--- config.mk ---
export PLATFORM = ihp-sg13g2
export DESIGN_NAME = oai_reduce_pipe
export DESIGN_NICKNAME = d
export VERILOG_FILES = /design/src/rtl/rv523_cell_pkg.sv /design/src/rtl/oai_reduce_pipe_reduce_lane.sv /design/src/rtl/oai_reduce_pipe.sv
export SDC_FILE = /design/constraint.sdc
export NUM_CORES = 1
export LEC_CHECK = 0
export ABC_AREA = 1
export BUFFER_PORTS_ARGS = -buffer_cell sg13g2_buf_2
export CAP_MARGIN = 30
export CELL_PAD_IN_SITES_DETAIL_PLACEMENT = 0
export CELL_PAD_IN_SITES_GLOBAL_PLACEMENT = 1
export CORE_MARGIN = 20
export CORE_UTILIZATION = 44
export CTS_CLUSTER_DIAMETER = 40
export DETAILED_ROUTE_END_ITERATION = 7
export HOLD_SLACK_MARGIN = 0.06
export PLACE_DENSITY_LB_ADDON = 0.25
export SLEW_MARGIN = 20
export SYNTH_ARGS = -nofsm -noshare
export SYNTH_HDL_FRONTEND = slang
export SYNTH_SLANG_ARGS = --single-unit
export TNS_END_PERCENT = 10
--- constraint.sdc ---
create_clock -name CLK -period 2.25 [get_ports CLK]
set_input_delay 0.3375 -clock CLK [delete_from_list [all_inputs] [get_ports CLK]]
set_output_delay 0.3375 -clock CLK [all_outputs]
set_load 0.1 [all_outputs]
--- src/rtl/rv523_cell_pkg.sv ---
// rtl/rv523_cell_pkg.sv - shared mode encodings and width helper for the reduce cells
package rv523_cell_pkg;

    localparam logic MODE_OAI = 1'b0;
    localparam logic MODE_AOI = 1'b1;

    function automatic int count_width(input int w);
        return $clog2(w + 1);
    endfunction

endpackage

--- src/rtl/oai_reduce_pipe_reduce_lane.sv ---
// rtl/oai_reduce_pipe_reduce_lane.sv - one lane of the two-level OAI/AOI reduction
// The first level feeds the stage-1 register and the second level reads it back.
module reduce_lane
    import rv523_cell_pkg::*;
#(
    parameter int GROUPS = 2,
    parameter int FANIN  = 2
) (
    input  logic                    i_s1_mode,
    input  logic [GROUPS*FANIN-1:0] i_terms,
    output logic [GROUPS-1:0]       o_p,
    input  logic                    i_s2_mode,
    input  logic [GROUPS-1:0]       i_p,
    output logic                    o_y
);

    always_comb begin
        o_p = '0;
        for (int g = 0; g < GROUPS; g++) begin
            if (i_s1_mode == MODE_AOI) begin
                o_p[g] = &i_terms[g*FANIN +: FANIN];
            end else begin
                o_p[g] = |i_terms[g*FANIN +: FANIN];
            end
        end
    end

    assign o_y = (i_s2_mode == MODE_AOI) ? ~(|i_p) : ~(&i_p);

endmodule

--- src/rtl/oai_reduce_pipe.sv ---
// rtl/oai_reduce_pipe.sv - pipelined GROUPS x FANIN OAI/AOI reducer over WIDTH lanes
// Two valid/ready stages; the result is registered together with its popcount and flags.
module oai_reduce_pipe
    import rv523_cell_pkg::*;
#(
    parameter  int GROUPS = 2,
    parameter  int FANIN  = 2,
    parameter  int WIDTH  = 8,
    localparam int CW     = count_width(WIDTH)
) (
    input  logic                          CLK,
    input  logic                          RST_N,
    input  logic                          IN_VALID,
    output logic                          IN_READY,
    input  logic                          IN_MODE,
    input  logic [GROUPS*FANIN*WIDTH-1:0] IN_DATA,
    output logic                          OUT_VALID,
    input  logic                          OUT_READY,
    output logic [WIDTH-1:0]              OUT_Y,
    output logic [CW-1:0]                 OUT_COUNT,
    output logic                          OUT_ALL,
    output logic                          OUT_NONE
);

    localparam int TERMS = GROUPS * FANIN;

    logic [TERMS-1:0]             w_terms [WIDTH];
    logic [WIDTH-1:0][GROUPS-1:0] w_p;
    logic [WIDTH-1:0]             w_y;
    logic [CW-1:0]                w_count;
    logic                         w_adv1;
    logic                         w_adv2;

    logic                         r_s1_valid;
    logic                         r_s1_mode;
    logic [WIDTH-1:0][GROUPS-1:0] r_s1_p;
    logic                         r_s2_valid;
    logic [WIDTH-1:0]             r_y;
    logic [CW-1:0]                r_count;
    logic                         r_all;
    logic                         r_none;

    // IN_DATA is term-major; regroup it so each lane sees its own term vector.
    for (genvar l = 0; l < WIDTH; l++) begin : g_lane
        for (genvar k = 0; k < TERMS; k++) begin : g_term
            assign w_terms[l][k] = IN_DATA[k*WIDTH + l];
        end

        reduce_lane #(
            .GROUPS (GROUPS),
            .FANIN  (FANIN)
        ) u_reduce_lane (
            .i_s1_mode (IN_MODE),
            .i_terms   (w_terms[l]),
            .o_p       (w_p[l]),
            .i_s2_mode (r_s1_mode),
            .i_p       (r_s1_p[l]),
            .o_y       (w_y[l])
        );
    end

    always_comb begin
        w_count = '0;
        for (int l = 0; l < WIDTH; l++) begin
            w_count = w_count + CW'(w_y[l]);
        end
    end

    assign w_adv2   = !r_s2_valid || OUT_READY;
    assign w_adv1   = !r_s1_valid || w_adv2;
    assign IN_READY = w_adv1;

    always_ff @(posedge CLK or negedge RST_N) begin
        if (!RST_N) begin
            r_s1_valid <= 1'b0;
            r_s1_mode  <= MODE_OAI;
            r_s1_p     <= '0;
            r_s2_valid <= 1'b0;
            r_y        <= '0;
            r_count    <= '0;
            r_all      <= 1'b0;
            r_none     <= 1'b1;
        end else begin
            if (w_adv1) begin
                r_s1_valid <= IN_VALID;
                if (IN_VALID) begin
                    r_s1_mode <= IN_MODE;
                    r_s1_p    <= w_p;
                end
            end
            // Data registers only load real transactions, so a bubble leaves
            // OUT_VALID low rather than replaying the previous result.
            if (w_adv2) begin
                r_s2_valid <= r_s1_valid;
                if (r_s1_valid) begin
                    r_y     <= w_y;
                    r_count <= w_count;
                    r_all   <= &w_y;
                    r_none  <= ~(|w_y);
                end
            end
        end
    end

    assign OUT_VALID = r_s2_valid;
    assign OUT_Y     = r_y;
    assign OUT_COUNT = r_count;
    assign OUT_ALL   = r_all;
    assign OUT_NONE  = r_none;

endmodule
==> impl_results.md <==
- Status: finished, final reports clean
- Max-fanout violation count: 0
- Routed wire length: 5770 µm
- Clock root buffer: buf_4
- CTS Buf Count: 9
- Initial Util: 46.5%
- Post-DP Area: 3870 µm²
- Register area share after synthesis: 46.7%
- Mapped cell area: 3360 µm²
- Detailed placement HPWL: 4780 µm
- Initial antenna violation count: 0
- Crit. End Element: flop
- Maximum VDD drop: 3130 µV
- FP Rows: 22
- Worst setup path class: reg -> reg
- Antenna viol nets, final: 0
- Fin. max-slew vios: 0
- Core area: 7220 µm²
- Critical path fanouts, max: 7
- #FFs+latches synth: 32
- Max Fclk: 631 MHz
- RSZ-0062 raised after global routing: false
- Total leakage power: 218 nW
- Residual DRC: 0
- Hold buffer count at cts: 0
- Die area: 16200 µm²
- Tot GR Track Use: 5.31%
- Post-synth top area share: 46.7%
- IO Count: 53
- CTS sink cnt: 32
- Post-DR wirelength/cell: 18.9 µm
- Ranking of synthesized cells by area: dfrbpq_1 (47%), a21oi_1 (9.5%), nand2_1 (7.4%), o21ai_1 (6.5%), inv_1 (5.0%)
- Pre-antenna DRT Iters: 4
- Initial DRC count: 28
- Max-cap violations: 0
- Routability cong.: 0.540
- TritonCTS clock tree: built
- Finished Layout Cells: 305
- Yosys warnings: 1
- Synth Net Count: 275
- Worst hold path type: in -> reg
- Chip width: 127 µm
- Share of cells above drive strength 1: 28.5%
- CP Data Arrival Time: 1.69 ns
- Final setup skew: 0.00351 ns
- Placed Instances: 296
- Pwr/cell area: 469 nW/µm²
- Most frequent cell after synthesis: a21oi_1
- Design Area, Final: 4000 µm²
- Final setup fails: 0
- Worst-Skew Late Latency: 0.22 ns
- Setup crit start kind: flop
- Cell variety after synth: 24
- Clock slew at reported path FFs: 0.04 ns
- Die Y: 127 µm
- ANT cells: 0
- Number of global-route vias before repair: 1775
- Post-synth top area cell: dfrbpq_1
- Worst path required time: 2.36 ns
- R2R Setup Slk: 0.67 ns
- Setup Buffers After CTS: 0
- Tap cells: 0
- Number of buffers added on ports: 52
- Area Overhead vs Synth: 19.2%
- Clock Path Buffers: 2
- Synth Flop Type: dfrbpq_1
- Worst slew pin tran: 0.315 ns
- Cts repair resizes: 0
- Setup TNS: 0 ns
- Top post-synthesis cells by count: a21oi_1 (35), nand2_1 (34), dfrbpq_1 (32)
- Vias/cell: 5.45
- Synthesized netlist cell count: 238
- Final Hold Vio Count: 0
- Largest net degree at the start of global routing: 9
- Gr ovfl total: 0
- Final cycle utilization of the critical path: 70.4%
- Mapped Avg Cell Area: 14.1 µm²
- Slew HR: 87.4%
- CTS H-tree depth: 3
- First-pass GRT wire length: 9470 µm
- Fin crit period: 1.58 ns
- Fin nets: 344
- Total vias in the final route: 1663
## critical path, stage by stage (launching register included)
cell and delay, ns:
dfrbpq_1 0.31, inv_8 0.06, a21oi_2 0.09, nand2_2 0.09
nand3_1 0.08, nand3_1 0.15, nand2_2 0.07, nand2_2 0.06
nand2_1 0.07, nand2_2 0.06, a21oi_2 0.10, xnor2_1 0.14
nand2_2 0.08, nand2b_2 0.04, nand2_2 0.04, nand2_1 0.03
## worst paths after layout
path                                     startpoint                       end  cells after the start
setup / recovery              r_s1_mode$_DFFE_PN0P_  OUT_COUNT[2]$_DFFE_PN0P_                     15
hold / removal                            OUT_READY     OUT_VALID$_DFFE_PN0P_                      2
setup reg to reg              r_s1_mode$_DFFE_PN0P_  OUT_COUNT[2]$_DFFE_PN0P_                     15
hold reg to reg            OUT_COUNT[1]$_DFFE_PN0P_  OUT_COUNT[1]$_DFFE_PN0P_                      2
max in group asynchronous                     RST_N      OUT_Y[3]$_DFFE_PN0P_                      3
min in group asynchronous                     RST_N      OUT_Y[7]$_DFFE_PN0P_                      1
## cell type report
type | count | area [µm²]
fillers | 430 | 3220
flip-flops and latches | 32 | 1570
multi-input cells | 163 | 1520
repair buffers | 66 | 573
inverters | 35 | 212
clock buffers | 9 | 131
## sequential cells by signal, indices dropped and copies added (netlist names)
register,cells
OUT_COUNT,4
OUT_NONE,1
OUT_VALID,1
OUT_Y,8
r_s1_mode,1
r_s1_p,16
r_s1_valid,1
## cell families after synthesis
logic type / Yosys count / share of synthesized area (%)
xor gates and xnor gates: 1 / 0.432
DFF: 32 / 46.7
buffers and inverters: 43 / 8.05
and+or+nand+nor: 97 / 26.4
AOI/OAI and AO/OA: 65 / 18.4
## cell usage in the layout, fill, tap and decap left out
| cell | count |
|---|---|
| inv_1 | 31 |
| nand3_1 | 11 |
| o21ai_1 | 24 |
| and3_1 | 12 |
| inv_8 | 1 |
| and2_1 | 3 |
| inv_2 | 2 |
| nor2b_1 | 1 |
| dfrbpq_1 | 32 |
| buf_1 | 14 |
| nor3_1 | 3 |
| nand3b_1 | 1 |
| nand2b_2 | 2 |
| buf_2 | 52 |
| a21oi_2 | 4 |
| buf_4 | 9 |
| nor4_1 | 1 |
| nor2_2 | 2 |
| xnor2_1 | 1 |
| nor2_1 | 13 |
| nand2_2 | 13 |
| nand2_1 | 34 |
| a21oi_1 | 35 |
| inv_4 | 1 |
| nor2b_2 | 1 |
| a21o_1 | 2 |
## power breakdown
part           switching [mW]  total (mW)  internal (mW)
clock                   0.122       0.268          0.146
combinational           0.483       0.673          0.190
sequential             0.0419       0.938          0.896
total                   0.647        1.88           1.23
## per-stage QoR
stage                     utilization [%]  power, mW  setup WS [ns]  hold WS (ns)
after floorplan                         -       1.48          0.852         0.273
after global placement               53.6       1.62          0.733         0.278
final                                55.4       1.88          0.666         0.283
after detailed placement             53.6       1.63          0.685         0.280
after CTS                            55.4       1.90          0.664         0.272
after global routing                 55.4       1.98          0.491         0.274
## per-layer routing
metal | routed length (µm) | track usage, %
Metal2 | 2950 | 12.7
Metal3 | 2770 | 8.98
Metal4 | 52 | 0
Metal5 | 0 | 0
Power figures use the tool's default switching activity.
